<file path="src/rtl/spu_res_add_if.sv">
// gbuf read/write port of the SPU residual-add stage.
// master = residual-add block, slave = gbuf.
interface spu_res_add_if #(
    parameter int ADDR_WIDTH = 12,
    parameter int DATA_WIDTH = 32
);
    logic                  add_gbuf_ren;
    logic [ADDR_WIDTH-1:0] add_gbuf_raddr;
    logic [DATA_WIDTH-1:0] add_gbuf_rdata;
    logic                  add_gbuf_wen;
    logic [ADDR_WIDTH-1:0] add_gbuf_waddr;
    logic [DATA_WIDTH-1:0] add_gbuf_wdata;

    modport master (
        output add_gbuf_ren, add_gbuf_raddr, add_gbuf_wen, add_gbuf_waddr, add_gbuf_wdata,
        input  add_gbuf_rdata
    );
    modport slave (
        input  add_gbuf_ren, add_gbuf_raddr, add_gbuf_wen, add_gbuf_waddr, add_gbuf_wdata,
        output add_gbuf_rdata
    );
endinterface

</file>
<file path="src/rtl/spu_res_add.sv">
// SPU residual-add pre-stage: out = (A + B) >>> add_shift per int8 lane, row-aligned into gbuf.
// Define SPU_RES_ADD_SAT_EN to clamp lanes to int8; otherwise lanes wrap to their low 8 bits.

module spu_res_add_lane (
    input  logic [7:0] a,
    input  logic [7:0] b,
    input  logic [2:0] shift,
    output logic [7:0] y
);
    logic signed [8:0] sum;
    logic signed [8:0] shd;

    assign sum = $signed({a[7], a}) + $signed({b[7], b});
    assign shd = sum >>> shift;
`ifdef SPU_RES_ADD_SAT_EN
    always_comb begin
        if (shd > 9'sd127)       y = 8'h7f;
        else if (shd < -9'sd128) y = 8'h80;
        else                     y = shd[7:0];
    end
`else
    assign y = 8'(shd);
`endif
endmodule

module spu_res_add #(
    parameter int ADDR_WIDTH = 12,
    parameter int DATA_WIDTH = 32,
    parameter int RLATENCY   = 1
) (
    input  logic                  core_clk,
    input  logic                  rst_n,
    input  logic                  add_start,
    output logic                  add_end,
    input  logic [ADDR_WIDTH-1:0] spu_matrix_y,
    input  logic [ADDR_WIDTH-1:0] spu_matrix_x,
    input  logic [ADDR_WIDTH-1:0] a_base_addr,
    input  logic [ADDR_WIDTH-1:0] b_base_addr,
    input  logic [ADDR_WIDTH-1:0] om_base_addr,
    input  logic [ADDR_WIDTH-1:0] a_addr_align,
    input  logic [ADDR_WIDTH-1:0] b_addr_align,
    input  logic [ADDR_WIDTH-1:0] ofm_addr_align,
    input  logic [2:0]            add_shift,
    spu_res_add_if.master         gbuf
);
    localparam int NUM_LANES = DATA_WIDTH / 8;
    typedef logic [ADDR_WIDTH-1:0] addr_t;
    typedef enum logic [1:0] {IDLE, RUN, DRAIN, DONE} state_t;

    state_t                state_q, state_d;
    logic                  phase_q, phase_d;
    addr_t                 x_q, x_d, y_q, y_d;
    addr_t                 a_al_q, a_al_d, b_al_q, b_al_d, o_al_q, o_al_d;
    logic [2:0]            shift_q, shift_d;
    addr_t                 rc_q, rc_d, rr_q, rr_d, a_row_q, a_row_d, b_row_q, b_row_d;
    addr_t                 wc_q, wc_d, wr_q, wr_d, o_row_q, o_row_d;
    logic [RLATENCY-1:0]   vld_pipe_q, vld_pipe_d, tag_pipe_q, tag_pipe_d;
    logic [DATA_WIDTH-1:0] a_lat_q, a_lat_d, wdata_q, wdata_d;
    addr_t                 waddr_q, waddr_d;
    logic                  wen_q, wen_d, end_q, end_d;

    logic                          ren, fire_a, fire_b, rd_last, w_last;
    addr_t                         x_words;
    logic [NUM_LANES-1:0][7:0]     lane_y;

    for (genvar l = 0; l < NUM_LANES; l++) begin : g_lane
        spu_res_add_lane u_lane (
            .a     (a_lat_q[l*8 +: 8]),
            .b     (gbuf.add_gbuf_rdata[l*8 +: 8]),
            .shift (shift_q),
            .y     (lane_y[l])
        );
    end

    assign x_words = spu_matrix_x >> 2;
    assign ren     = (state_q == RUN);
    assign fire_a  = vld_pipe_q[RLATENCY-1] & ~tag_pipe_q[RLATENCY-1];
    assign fire_b  = vld_pipe_q[RLATENCY-1] &  tag_pipe_q[RLATENCY-1];
    assign rd_last = phase_q && (rr_q == y_q - addr_t'(1)) && (rc_q == x_q - addr_t'(1));
    assign w_last  = (wr_q == y_q - addr_t'(1)) && (wc_q == x_q - addr_t'(1));

    assign gbuf.add_gbuf_ren    = ren;
    assign gbuf.add_gbuf_raddr  = (phase_q ? b_row_q : a_row_q) + rc_q;
    assign gbuf.add_gbuf_wen    = wen_q;
    assign gbuf.add_gbuf_waddr  = waddr_q;
    assign gbuf.add_gbuf_wdata  = wdata_q;
    assign add_end              = end_q;

    always_comb begin
        state_d = state_q;  phase_d = phase_q;
        x_d = x_q;  y_d = y_q;  a_al_d = a_al_q;  b_al_d = b_al_q;  o_al_d = o_al_q;
        shift_d = shift_q;
        rc_d = rc_q;  rr_d = rr_q;  a_row_d = a_row_q;  b_row_d = b_row_q;
        wc_d = wc_q;  wr_d = wr_q;  o_row_d = o_row_q;
        a_lat_d = a_lat_q;  wdata_d = wdata_q;  waddr_d = waddr_q;
        wen_d = 1'b0;  end_d = 1'b0;
        // Tag travels with ren so a returning word is known to be A (0) or B (1).
        vld_pipe_d = RLATENCY'({vld_pipe_q, ren});
        tag_pipe_d = RLATENCY'({tag_pipe_q, phase_q});

        case (state_q)
            IDLE: if (add_start) begin
                x_d = x_words;  y_d = spu_matrix_y;
                a_al_d = a_addr_align;  b_al_d = b_addr_align;  o_al_d = ofm_addr_align;
                shift_d = add_shift;
                a_row_d = a_base_addr;  b_row_d = b_base_addr;  o_row_d = om_base_addr;
                rc_d = '0;  rr_d = '0;  wc_d = '0;  wr_d = '0;  phase_d = 1'b0;
                state_d = (x_words == '0 || spu_matrix_y == '0) ? DONE : RUN;
            end
            RUN: begin
                phase_d = ~phase_q;
                if (phase_q) begin
                    if (rc_q == x_q - addr_t'(1)) begin
                        rc_d = '0;
                        rr_d = rr_q + addr_t'(1);
                        a_row_d = a_row_q + a_al_q;
                        b_row_d = b_row_q + b_al_q;
                    end else begin
                        rc_d = rc_q + addr_t'(1);
                    end
                end
                if (rd_last) state_d = DRAIN;
            end
            DRAIN: if (fire_b && w_last) state_d = DONE;
            DONE: begin
                end_d   = 1'b1;
                state_d = IDLE;
            end
            default: state_d = IDLE;
        endcase

        if (fire_a) a_lat_d = gbuf.add_gbuf_rdata;
        if (fire_b) begin
            wen_d   = 1'b1;
            wdata_d = lane_y;
            waddr_d = o_row_q + wc_q;
            if (wc_q == x_q - addr_t'(1)) begin
                wc_d = '0;
                wr_d = wr_q + addr_t'(1);
                o_row_d = o_row_q + o_al_q;
            end else begin
                wc_d = wc_q + addr_t'(1);
            end
        end
    end

    always_ff @(posedge core_clk or negedge rst_n) begin
        if (!rst_n) begin
            state_q <= IDLE;  phase_q <= 1'b0;
            x_q <= '0;  y_q <= '0;  a_al_q <= '0;  b_al_q <= '0;  o_al_q <= '0;
            shift_q <= '0;
            rc_q <= '0;  rr_q <= '0;  a_row_q <= '0;  b_row_q <= '0;
            wc_q <= '0;  wr_q <= '0;  o_row_q <= '0;
            vld_pipe_q <= '0;  tag_pipe_q <= '0;
            a_lat_q <= '0;  wdata_q <= '0;  waddr_q <= '0;
            wen_q <= 1'b0;  end_q <= 1'b0;
        end else begin
            state_q <= state_d;  phase_q <= phase_d;
            x_q <= x_d;  y_q <= y_d;  a_al_q <= a_al_d;  b_al_q <= b_al_d;  o_al_q <= o_al_d;
            shift_q <= shift_d;
            rc_q <= rc_d;  rr_q <= rr_d;  a_row_q <= a_row_d;  b_row_q <= b_row_d;
            wc_q <= wc_d;  wr_q <= wr_d;  o_row_q <= o_row_d;
            vld_pipe_q <= vld_pipe_d;  tag_pipe_q <= tag_pipe_d;
            a_lat_q <= a_lat_d;  wdata_q <= wdata_d;  waddr_q <= waddr_d;
            wen_q <= wen_d;  end_q <= end_d;
        end
    end
endmodule

</file>
<file path="src/flat_wrapper.sv">
// flat-port wrapper written by rule: the top's interface ports become plain ports
module spu_res_add_flat 
#(
    parameter int ADDR_WIDTH = 12,
    parameter int DATA_WIDTH = 32,
    parameter int RLATENCY   = 1
)
  (core_clk, rst_n, add_start, add_end, spu_matrix_y, spu_matrix_x, a_base_addr, b_base_addr, om_base_addr, a_addr_align, b_addr_align, ofm_addr_align, add_shift, gbuf_add_gbuf_ren, gbuf_add_gbuf_raddr, gbuf_add_gbuf_wen, gbuf_add_gbuf_waddr, gbuf_add_gbuf_wdata, gbuf_add_gbuf_rdata);
  spu_res_add_if #(.ADDR_WIDTH(ADDR_WIDTH), .DATA_WIDTH(DATA_WIDTH)) gbuf_i ();
  input  logic core_clk;
  input  logic rst_n;
  input  logic add_start;
  output logic add_end;
  input  logic [ADDR_WIDTH-1:0] spu_matrix_y;
  input  logic [ADDR_WIDTH-1:0] spu_matrix_x;
  input  logic [ADDR_WIDTH-1:0] a_base_addr;
  input  logic [ADDR_WIDTH-1:0] b_base_addr;
  input  logic [ADDR_WIDTH-1:0] om_base_addr;
  input  logic [ADDR_WIDTH-1:0] a_addr_align;
  input  logic [ADDR_WIDTH-1:0] b_addr_align;
  input  logic [ADDR_WIDTH-1:0] ofm_addr_align;
  input  logic [2:0] add_shift;
  output wire logic [$bits(gbuf_i.add_gbuf_ren)-1:0] gbuf_add_gbuf_ren;
  output wire logic [$bits(gbuf_i.add_gbuf_raddr)-1:0] gbuf_add_gbuf_raddr;
  output wire logic [$bits(gbuf_i.add_gbuf_wen)-1:0] gbuf_add_gbuf_wen;
  output wire logic [$bits(gbuf_i.add_gbuf_waddr)-1:0] gbuf_add_gbuf_waddr;
  output wire logic [$bits(gbuf_i.add_gbuf_wdata)-1:0] gbuf_add_gbuf_wdata;
  input wire logic [$bits(gbuf_i.add_gbuf_rdata)-1:0] gbuf_add_gbuf_rdata;
  assign gbuf_add_gbuf_ren = gbuf_i.add_gbuf_ren;
  assign gbuf_add_gbuf_raddr = gbuf_i.add_gbuf_raddr;
  assign gbuf_add_gbuf_wen = gbuf_i.add_gbuf_wen;
  assign gbuf_add_gbuf_waddr = gbuf_i.add_gbuf_waddr;
  assign gbuf_add_gbuf_wdata = gbuf_i.add_gbuf_wdata;
  assign gbuf_i.add_gbuf_rdata = gbuf_add_gbuf_rdata;
  spu_res_add #(.ADDR_WIDTH(ADDR_WIDTH), .DATA_WIDTH(DATA_WIDTH), .RLATENCY(RLATENCY)) u_core (.core_clk(core_clk), .rst_n(rst_n), .add_start(add_start), .add_end(add_end), .spu_matrix_y(spu_matrix_y), .spu_matrix_x(spu_matrix_x), .a_base_addr(a_base_addr), .b_base_addr(b_base_addr), .om_base_addr(om_base_addr), .a_addr_align(a_addr_align), .b_addr_align(b_addr_align), .ofm_addr_align(ofm_addr_align), .add_shift(add_shift), .gbuf(gbuf_i));
endmodule
</file>
<file path="config.mk">
export PLATFORM = asap7
export DESIGN_NAME = spu_res_add_flat
export DESIGN_NICKNAME = d
export VERILOG_FILES = /design/src/rtl/spu_res_add_if.sv /design/src/rtl/spu_res_add.sv /design/src/flat_wrapper.sv
export SDC_FILE = /design/constraint.sdc
export NUM_CORES = 1
export LEC_CHECK = 0
export BUFFER_PORTS_ARGS = -buffer_cell BUFx2_ASAP7_75t_R
export CAP_MARGIN = 20
export CELL_PAD_IN_SITES_DETAIL_PLACEMENT = 1
export CELL_PAD_IN_SITES_GLOBAL_PLACEMENT = 2
export CORE_UTILIZATION = 44
export CORNER = BC
export DETAILED_ROUTE_END_ITERATION = 8
export PLACE_DENSITY = 0.89
export SKIP_LAST_GASP = 1
export SYNTH_ARGS = -nofsm -noshare
export SYNTH_HDL_FRONTEND = slang
export SYNTH_SLANG_ARGS = --single-unit
</file>
<file path="constraint.sdc">
# times in ps, capacitances in fF
create_clock -name core_clk -period 720 [get_ports core_clk]
set_input_delay 72 -clock core_clk [delete_from_list [all_inputs] [get_ports core_clk]]
set_output_delay 72 -clock core_clk [all_outputs]
set_load 5 [all_outputs]
</file>
==> results.py, run 1 <==
metrics = {
    "outcome": {
        "run_status": "complete, but fails checks",
        "violations": "slew limit",
    },
    "floorplanning": {
        "initial_core_util_pct": 44.5,
        "row_count": 86,
        "die_w_um": 25.5,
        "die_h_um": 25.5,
        "pin_count": 193,
        "coreArea_um2": 544,
        "dieArea_um2": 649,
    },
    "global_routing": {
        "track_usage_pct": 9.81,
        "grt-ovfl-total": 0,
        "grt_max_degree": 100,
        "grt_pass1_vias": 16500,
        "grt_pass1_wl_mm": 8.36,
    },
    "final_layout": {
        "design_area_um2": 269,
        "num_antenna_cells": 0,
        "layout_common_cells": "DFFASRHQNx1, TIEHIx1, AO21x1, INVx1, BUFx2",
        "area.growth.synth_to_final_pct": 10.8,
        "nets": 2259,
        "drive_gt1_share_pct": 35.6,
        "fillers": 3636,
        "instances_no_fill": 2278,
    },
    "power": {
        "p_leak_nw": 171,
        "vdd_ir_drop_max_uv": 1550,
        "p_per_area_nw_per_um2": 2910,
    },
    "cts": {
        "cts_tree": "built",
        "clk_path_buf_depth": 3,
        "h-tree-depth": 1,
        "clk_pin_slew_worst_paths_ps": 17,
        "hold_buffers": 0,
        "clk_latency_ps": 64,
        "clock_sinks": 228,
        "cts-root-buf": "BUFx8",
        "cts-resized-gates": 0,
        "cts_buffers": 15,
        "cts_setup_buffers": 0,
    },
    "worst_hold_path": {
        "hp-class": "in2reg",
    },
    "worst_setup_path": {
        "cp-end-kind": "primary output",
        "cp-start-kind": "register",
        "cp_data_required_time_ps": 648,
        "worstSetupPathType": "reg2out",
        "cp_max_fo": 16,
        "arrival_ps": 478,
    },
    "sta": {
        "min_period_ps": 550,
        "finalSetupViolations": 0,
        "min_period_over_period_pct": 76.4,
        "setup_ws_ps": 170,
        "hold_slack_ps": 17.0,
        "fin_setup_tns_ps": 0,
        "hold_viol": 0,
        "tightest_slew_ps": 361,
        "maxSlewHeadroom_pct": -12.7,
        "finalMaxSlewViolations": 59,
        "fin_worst_skew_ps": 6.23,
        "rsz0062_at_grt": "no",
        "max_freq_mhz": 1820,
    },
    "routing": {
        "drc_errors": 0,
        "vias": 16900,
        "firstDrtPassIters": 4,
        "drtIter0Drc": 333,
        "wl_per_cell_um": 2.34,
        "wl_mm": 5.32,
        "antenna_left": 0,
        "vias_per_cell": 7.41,
    },
    "synthesis": {
        "synth.avg_cell_area_um2": 0.137,
        "synth_ff_type": "DFFASRHQNx1",
        "synth_seq_cells": 228,
        "synth_area_um2": 242,
        "yosysSeqAreaShare_pct": 35.7,
        "yosys_warnings": 1,
        "syn_inst": 1773,
        "synth.distinct_cells": 50,
        "async_flop_share_pct": 100,
    },
    "placed_design": {
        "place_inst": 2255,
        "gp_congestion": 0.566,
        "post-place-ws_ps": 237,
        "io_buffers": 190,
        "hpwl_mm": 3.98,
        "placed_area_um2": 263,
    },
    "run": {
        "drv_cap": 0,
    },
}
## synth_stat cells, types with 8 or more instances
| cell | number | area, um^2 |
|---|---|---|
| INVx1 | 194 | 8.49 |
| OR4x1 | 14 | 1.43 |
| OAI22x1 | 11 | 1.60 |
| AOI22x1 | 8 | 1.17 |
| MAJx2 | 66 | 8.66 |
| NOR2x1 | 122 | 10.7 |
| AO32x1 | 10 | 1.17 |
| DFFASRHQNx1 | 228 | 86.4 |
| XOR2x2 | 56 | 8.98 |
| NAND2x1 | 68 | 5.95 |
| OR2x2 | 44 | 3.85 |
| XNOR2x2 | 102 | 16.4 |
| AO21x1 | 207 | 18.1 |
| OA22x2 | 11 | 1.60 |
| BUFx2 | 105 | 7.65 |
| AO22x1 | 13 | 1.71 |
| AND4x1 | 9 | 0.919 |
| AOI211x1 | 8 | 1.40 |
| AND3x1 | 55 | 4.81 |
| OR5x1 | 8 | 0.933 |
| OAI21x1 | 40 | 4.67 |
| OA21x2 | 60 | 6.12 |
| FAx1 | 25 | 5.10 |
| OA211x2 | 64 | 7.46 |
| OR3x1 | 39 | 3.41 |
| AND2x2 | 95 | 8.31 |
| AOI21x1 | 47 | 5.48 |
## power breakdown
group | total (mW) | internal, mW | leakage [nW] | switching [mW]
Combinational | 0.0690 | 0.0274 | 140 | 0.0415
Clock | 0.380 | 0.208 | 5.33 | 0.173
Sequential | 0.331 | 0.331 | 26.1 | 0
Total | 0.780 | 0.566 | 171 | 0.214
## cells by family (layout without fill, tap and decap cells)
| family | after synthesis | in the layout | share of synthesized area [%] |
|---|---|---|---|
| AOI/OAI and AO/OA | 498 | 498 | 22.4 |
| and+or+nand+nor | 481 | 481 | 18.2 |
| DFF | 228 | 228 | 35.7 |
| adders and majority gates | 91 | 91 | 5.68 |
| other | 1 | 228 | 0.0181 |
| buffers and inverters | 312 | 418 | 7.29 |
| xor gates and xnor gates | 162 | 162 | 10.7 |
## final cells by class
class	count	area [um^2]	area share [%]
Multi-Input combinational cell	1232	138	51.5
Sequential cell	228	86.4	32.2
Timing Repair Buffer	200	14.8	5.52
Tie cell	228	9.97	3.71
Inverter	195	8.54	3.18
Clock buffer	22	5.41	2.01
Tap cell	172	5.02	1.87
Clock inverter	1	0.0875	0.0326
## layer usage
metal | routed length, um | global-route usage [%] | share of wire, %
M5 | 138 | 1.74 | 2.6
M3 | 2730 | 21.5 | 51
M4 | 376 | 1.88 | 7.1
M2 | 2070 | 22.4 | 39
M6 | 0 | 0 | 0
M7 | 0 | 0 | 0
## worst max-delay path: stages (launching register included)
cell and delay [ps]:
DFFASRHQNx1 75, INVx1 53, AO21x1 29, OR2x2 19
FAx1 24, FAx1 31, MAJx2 31, OA221x2 27
OR3x1 21, AND3x1 18, MAJx2 24, MAJx2 20
XNOR2x2 21, BUFx2 19
## through the flow
| step | power, mW | util, % |
|---|---|---|
| finish | 0.780 | 49.4 |
| global placement | 0.408 | 48.3 |
| detailed placement | 0.408 | 48.3 |
| CTS | 0.787 | 49.4 |
| global route | 0.803 | 49.4 |
| floorplan | 0.374 | - |
## final timing paths
path | startpoint | endpoint | slack, ps | cells past startpoint
max | u_core.phase_q | gbuf_add_gbuf_raddr[11] | 170 | 13
min | b_addr_align[0] | u_core.b_al_q[0] | 17 | 2
max reg2reg | u_core.x_q[1] | u_core.b_row_q[5] | 265 | 9
min reg2reg | u_core.gbuf.add_gbuf_wdata[1] | u_core.gbuf.add_gbuf_wdata[1] | 38 | 1
max in group asynchronous | rst_n | u_core.a_lat_q[25] | 524 | 2
min in group asynchronous | rst_n | u_core.a_al_q[5] | 25 | 1
Power figures use the tool's default switching activity.
==> run 2, diff against run 1 <==
--- a/config.mk
+++ b/config.mk
@@ -9,10 +9,10 @@
 export CAP_MARGIN = 20
 export CELL_PAD_IN_SITES_DETAIL_PLACEMENT = 1
 export CELL_PAD_IN_SITES_GLOBAL_PLACEMENT = 2
-export CORE_UTILIZATION = 44
+export CORE_UTILIZATION = 37
 export CORNER = BC
 export DETAILED_ROUTE_END_ITERATION = 8
-export PLACE_DENSITY = 0.89
+export PLACE_DENSITY = 0.8
 export SKIP_LAST_GASP = 1
 export SYNTH_ARGS = -nofsm -noshare
 export SYNTH_HDL_FRONTEND = slang
==> constraint.sdc (replaced) <==
# times in ps, capacitances in fF
create_clock -name core_clk -period 485 [get_ports core_clk]
set_input_delay 48.5 -clock core_clk [delete_from_list [all_inputs] [get_ports core_clk]]
set_output_delay 48.5 -clock core_clk [all_outputs]
set_load 5 [all_outputs]
==> run 2 against run 1 <==
Compared with the run above:
- the run now ends clean
- combinational power grew 72%
- core utilization is 6.4 points lower
- final area up 3.8%
- sequential cell count stayed put
- wire length rose by 4.8%
- highest routed layer unchanged
==> results.py, run 2 (synthesis gave the netlist of run 1 again) <==
metrics = {
    "routing": {
        "vias": 17100,
        "wl_mm": 5.58,
        "wl_m2_mm": 2.30,
        "antenna_left": 0,
        "wl_per_cell_um": 2.28,
        "dr_wl_m3_mm": 2.80,
        "drc_errors": 0,
        "firstDrtPassIters": 4,
        "drtIter0Drc": 332,
        "m4_length_um": 301,
        "vias_per_cell": 7.01,
    },
    "final_layout": {
        "fillers": 4178,
        "drive_gt1_share_pct": 38.6,
        "nets": 2359,
        "design_area_um2": 279,
        "layout_common_cells": "BUFx2, DFFASRHQNx1, TIEHIx1, AO21x1, INVx1",
        "area.growth.synth_to_final_pct": 15.0,
        "layout_commonest_cell": "BUFx2",
        "num_antenna_cells": 0,
    },
    "worst_setup_path": {
        "cp_data_required_time_ps": 437,
        "crit_slowest_cell": "DFFASRHQNx1",
        "cp_cell_sequence": "BUFx3 > AND2x2 > AO21x1 > FAx1 > INVx1 > MAJx2 > MAJx2 > AO221x1 > AO221x1 > OA211x2 > OR4x1 > XNOR2x2 > BUFx2",
        "arrival_ps": 421,
        "cp_max_fo": 11,
        "worstSetupPathType": "reg2out",
        "timing.rr.start": "u_core.x_q[1]",
        "crit_start": "u_core.phase_q",
        "slowest_delay_ps": 53,
        "cp-end-kind": "primary output",
        "cp-start-kind": "register",
    },
    "sta": {
        "fin_setup_tns_ps": 0,
        "setup_ws_ps": 15.0,
        "finalSetupViolations": 0,
        "min_period_ps": 470,
        "maxSlewHeadroom_pct": 12.4,
        "tightest_slew_ps": 280,
        "finalMaxSlewViolations": 0,
        "fin_worst_skew_ps": 5.99,
        "max_freq_mhz": 2130,
        "hold_slack_ps": 4.02,
        "rsz0062_at_grt": "yes",
        "min_period_over_period_pct": 96.9,
        "hold_viol": 0,
    },
    "cts": {
        "clock_sinks": 228,
        "clk_pin_slew_worst_paths_ps": 16,
        "clk_latency_ps": 66,
        "cts_buffers": 16,
        "cts-root-buf": "BUFx8",
        "h-tree-depth": 1,
        "cts_tree": "built",
        "clk_path_buf_depth": 3,
    },
    "floorplanning": {
        "coreArea_um2": 648,
        "dieArea_um2": 761,
        "pin_count": 193,
        "initial_core_util_pct": 37.4,
        "die_w_um": 27.6,
        "die_h_um": 27.6,
        "row_count": 94,
    },
    "placed_design": {
        "post-place-ws_ps": 76.8,
        "placed_area_um2": 266,
        "hpwl_mm": 4.17,
        "io_buffers": 190,
        "gp_congestion": 0.575,
    },
    "power": {
        "vdd_ir_drop_max_uv": 2720,
        "p_leak_nw": 177,
        "p_per_area_nw_per_um2": 4390,
        "power_mw": 1.22,
    },
    "run": {
        "drv_cap": 0,
    },
    "global_routing": {
        "grt_pass1_vias": 16500,
        "grt-ovfl-total": 0,
        "grt_max_degree": 81,
        "track_usage_pct": 8.72,
        "grt_pass1_wl_mm": 8.72,
    },
    "outcome": {
        "run_status": "finished clean",
    },
    "worst_hold_path": {
        "hp-class": "in2reg",
        "hold_start": "a_addr_align[6]",
    },
}
run 2: timing repair:
action,4_1_cts,5_1_grt
setup buffers,0,3
setup endpoints to repair,0,2
gates resized for setup,0,0
hold buffers,86,1
hold endpoints to repair,106,9
run 2: layer usage:
metal	track usage, %	share of wire (%)
M7	0	0
M6	0	0
M5	1.62	3.0
M4	1.68	5.4
M3	18.6	50
M2	20.5	41
run 2: final timing paths:
path                                                 end  slack, ps  depth (start not counted)
hold reg to reg            u_core.gbuf.add_gbuf_wdata[1]         39                          1
hold / removal                          u_core.a_al_q[6]          4                          3
setup / recovery                 gbuf_add_gbuf_raddr[10]         15                         13
min in group asynchronous               u_core.a_al_q[3]          8                          3
max in group asynchronous             u_core.a_lat_q[28]        329                          4
setup reg to reg                       u_core.b_row_q[7]         71                         10
run 2: area by class of cell:
cell class | instances | area, um^2 | share of cell area, %
clock buffers | 24 | 5.89 | 2.11
inverters | 195 | 8.54 | 3.07
well taps | 236 | 6.88 | 2.47
flip-flops and latches | 228 | 86.4 | 31.0
repair buffers | 299 | 22.2 | 7.95
clock inverters | 4 | 0.554 | 0.199
multi-input cells | 1232 | 138 | 49.6
tie cells | 228 | 9.97 | 3.58
run 2: power breakdown:
| group | internal [mW] | switching, mW |
|---|---|---|
| sequential | 0.491 | 0 |
| clock | 0.338 | 0.274 |
| combinational | 0.0526 | 0.0661 |
| total | 0.882 | 0.340 |
run 2: metrics by stage:
| step | util (%) | instances |
|---|---|---|
| after global routing | 43.0 | 2446 |
| after floorplan | - | 2000 |
| after CTS | 42.9 | 2442 |
| after global placement | 41.0 | 2328 |
| final | 43.0 | 2446 |
| after detailed placement | 41.0 | 2328 |
run 2: worst max-delay path, delay by kind of cell, from the launching register on:
kind                       cells  cell delay [ps]
and+or+nand+nor                2               43
AOI/OAI and AO/OA              4              102
DFF                            1               53
buffers and inverters          3               59
adders and majority gates      3               73
xor gates and xnor gates       1               23
==> run 3, diff against run 2 <==
--- a/config.mk
+++ b/config.mk
@@ -5,14 +5,15 @@
 export SDC_FILE = /design/constraint.sdc
 export NUM_CORES = 1
 export LEC_CHECK = 0
+export ABC_AREA = 1
 export BUFFER_PORTS_ARGS = -buffer_cell BUFx2_ASAP7_75t_R
 export CAP_MARGIN = 20
 export CELL_PAD_IN_SITES_DETAIL_PLACEMENT = 1
 export CELL_PAD_IN_SITES_GLOBAL_PLACEMENT = 2
-export CORE_UTILIZATION = 37
+export CORE_UTILIZATION = 36
 export CORNER = BC
 export DETAILED_ROUTE_END_ITERATION = 8
-export PLACE_DENSITY = 0.8
+export PLACE_DENSITY = 0.79
 export SKIP_LAST_GASP = 1
 export SYNTH_ARGS = -nofsm -noshare
 export SYNTH_HDL_FRONTEND = slang
==> run 3 against run 2 <==
Compared with the run above:
- via count grew 2.9%
- non-clock buffer count up 2
- critical path depth is 1 higher
- wire length increased by 3.5%
- worst setup slack improved by 53 ps
- clock power is 3% higher
- clock skew fell by 0.41 ps
- combinational power grew 130%
- maximum frequency increased by 13%
==> results.py, run 3 <==
metrics = {
    "cts": {
        "cts_tree": "built",
        "clk_pin_slew_worst_paths_ps": 14,
        "clock_sinks": 228,
        "cts_setup_buffers": 0,
        "cts-root-buf": "BUFx8",
        "h-tree-depth": 1,
        "clk_path_buf_depth": 3,
        "clk_latency_ps": 67,
        "cts_buffers": 16,
    },
    "worst_setup_path": {
        "cp_common_cell": "NAND2x1",
        "cp_cell_sequence": "BUFx3 > NOR2x1 > AO21x1 > NAND2x1 > FAx1 > FAx1 > INVx1 > NAND2x1 > AOI21x1 > NAND2x1 > AO21x1 > OA21x2 > XNOR2x2 > BUFx2",
        "cp-end-kind": "primary output",
        "cp_max_fo": 17,
        "arrival_ps": 369,
        "timing.rr.start": "u_core.x_q[0]",
        "worstSetupPathType": "reg2out",
        "rrSetupSlack_ps": 70,
        "ff2ff_path_depth": 12,
        "path_delay_family": "compound AO/OA/AOI/OAI gates",
        "cp-start-kind": "register",
        "reg2reg_to": "u_core.rc_q[4]",
        "crit_buf_inv": 3,
        "cp_data_required_time_ps": 437,
        "slowest_delay_ps": 40,
        "crit_slowest_cell": "DFFASRHQNx1",
    },
    "power": {
        "pwr-share-clk_pct": 42.5,
        "switchingPower_mw": 0.452,
        "p_comb_share_pct": 18.1,
        "p_seq_share_pct": 39.4,
        "p_per_area_nw_per_um2": 5140,
        "p_int_mw": 1.03,
        "vdd_ir_drop_max_uv": 3250,
        "switching_share_pct": 30.4,
        "power_mw": 1.49,
        "p_leak_nw": 174,
    },
    "routing": {
        "antenna_left": 0,
        "firstDrtPassIters": 4,
        "wl_per_cell_um": 2.17,
        "drtIter0Drc": 311,
        "drc_errors": 0,
        "vias_per_cell": 6.62,
        "vias": 17600,
        "wl_mm": 5.77,
    },
    "final_layout": {
        "nets": 2569,
        "instances_no_fill": 2663,
        "final_core_util_pct": 42.0,
        "num_antenna_cells": 0,
        "layout_commonest_cell": "BUFx2",
        "fillers": 4479,
        "drive_gt1_share_pct": 28.1,
        "layout_common_cells": "BUFx2, NOR2x1, INVx1, AO21x1",
        "area.growth.synth_to_final_pct": 15.8,
    },
    "floorplanning": {
        "die_h_um": 28.3,
        "dieArea_um2": 803,
        "die_w_um": 28.3,
        "initial_core_util_pct": 36.3,
        "row_count": 97,
        "pin_count": 193,
        "coreArea_um2": 689,
    },
    "synthesis": {
        "yosysTopAreaCellShare_pct": 34.6,
        "yosysSeqAreaShare_pct": 34.6,
        "synth_largest_area_cell": "DFFASRHQNx1",
        "synth_area_um2": 250,
        "yosys_warnings": 1,
        "synth.distinct_cells": 37,
        "netlist_top_cells_count": "NOR2x1, INVx1, AO21x1",
        "syn_inst": 1949,
        "synth.avg_cell_area_um2": 0.128,
        "netlist_top_cells_area": "DFFASRHQNx1, NOR2x1, AO21x1",
        "synth_ff_type": "DFFASRHQNx1",
        "synth_seq_cells": 228,
        "post-synth-top-count-cell": "NOR2x1",
        "async_flop_share_pct": 100,
    },
    "sta": {
        "rsz0062_at_grt": "no",
        "min_period_ps": 417,
        "min_period_over_period_pct": 86.0,
        "hold_viol": 0,
        "finalSetupViolations": 0,
        "max_freq_mhz": 2400,
        "fin_setup_tns_ps": 0,
        "tightest_slew_ps": 213,
        "fin_worst_skew_ps": 5.58,
        "finalMaxSlewViolations": 0,
        "maxSlewHeadroom_pct": 33.3,
        "hold_slack_ps": 5.61,
    },
    "global_routing": {
        "track_usage_pct": 8.62,
        "grt_pass1_vias": 17300,
        "grt_pass1_wl_mm": 9.02,
        "grt-ovfl-total": 0,
        "grt_max_degree": 105,
    },
    "outcome": {
        "run_status": "finished clean",
    },
    "placed_design": {
        "place_inst": 2539,
        "io_buffers": 190,
        "gp_congestion": 0.561,
        "hpwl_mm": 4.44,
    },
    "worst_hold_path": {
        "hold_start": "b_addr_align[11]",
        "whs_endpoint": "u_core.b_al_q[11]",
        "hp-class": "in2reg",
        "whs_path_depth": 3,
    },
    "run": {
        "drv_cap": 0,
    },
}
## run 3: cell count changes after synthesis, sizes merged, moves of 32 or more
cell   previous run  this run
BUF             117        85
OR3              43         0
XNOR2           106        27
NOR2            122       281
NAND2            68       189
INV             195       260
XOR2             56       101
AO21            207       251
OA211            64         0
OAI21            40        72
MAJ              66         5
## run 3: repair_timing
item,CTS,global route
endpoints found under the hold margin,114,0
gates resized for setup,0,0
hold buffers,95,0
## run 3: per-stage QoR
| stage | area (um^2) | worst slack [ps] |
|---|---|---|
| after floorplan | 260 | 156 |
| final | 289 | 67.9 |
| after global routing | 289 | 47.1 |
| after detailed placement | 276 | 74.3 |
| after CTS | 289 | 62.8 |
| after global placement | 276 | 79.0 |
## run 3: layer usage
| metal | global-route usage [%] | up-vias | wire length, um |
|---|---|---|---|
| M5 | 1.72 | 0 | 174 |
| M3 | 17.3 | 632 | 2760 |
| M6 | 0 | 0 | 0 |
| M4 | 1.52 | 140 | 326 |
| M7 | 0 | - | 0 |
| M1 | - | 6889 | - |
| M2 | 21.5 | 9981 | 2510 |
## run 3: cell type report
cell class	instances	area (um^2)	share of cell area, %
Sequential cell	228	86.4	29.9
Clock inverter	5	0.539	0.187
Clock buffer	23	5.92	2.05
Tap cell	243	7.09	2.45
Multi-Input combinational cell	1375	145	50.2
Inverter	260	11.4	3.96
Timing Repair Buffer	301	22.6	7.80
Tie cell	228	9.97	3.45
## run 3: power by group through the flow
stage | combinational (mW) | clock (mW) | sequential, mW
5_1_grt | 0.283 | 0.665 | 0.586
4_1_cts | 0.270 | 0.645 | 0.586
2_1_floorplan | 0.174 | 0 | 0.596
3_5_place_dp | 0.252 | 0 | 0.599
3_3_place_gp | 0.250 | 0 | 0.599
6_report | 0.268 | 0.631 | 0.586
## run 3: tightest hold or removal path: cells and delay by family
kind            cells  cell delay (ps)
compound gates      1               14
buf+inv             2               22
## run 3: worst max-delay path by stage
| stage | startpoint | cells after the start | slack (ps) | end |
|---|---|---|---|---|
| 6_report | u_core.phase_q | 14 | 68 | gbuf_add_gbuf_raddr[9] |
| 5_1_grt | u_core.phase_q | 14 | 47 | gbuf_add_gbuf_raddr[9] |
| 4_1_cts | u_core.phase_q | 14 | 63 | gbuf_add_gbuf_raddr[9] |
| 3_5_place_dp | u_core.x_q[0] | 13 | 74 | u_core.b_row_q[9] |
| 3_3_place_gp | u_core.x_q[0] | 13 | 79 | u_core.b_row_q[9] |
| 2_1_floorplan | u_core.phase_q | 14 | 156 | gbuf_add_gbuf_raddr[9] |
## run 3: cell families after synthesis
logic type	share of synthesized area (%)
AOI/OAI and AO/OA	23.1
xor gates and xnor gates	8.22
adders and majority gates	2.31
buffers and inverters	7.25
DFF	34.6
other	0.0175
and+or+nand+nor	24.5
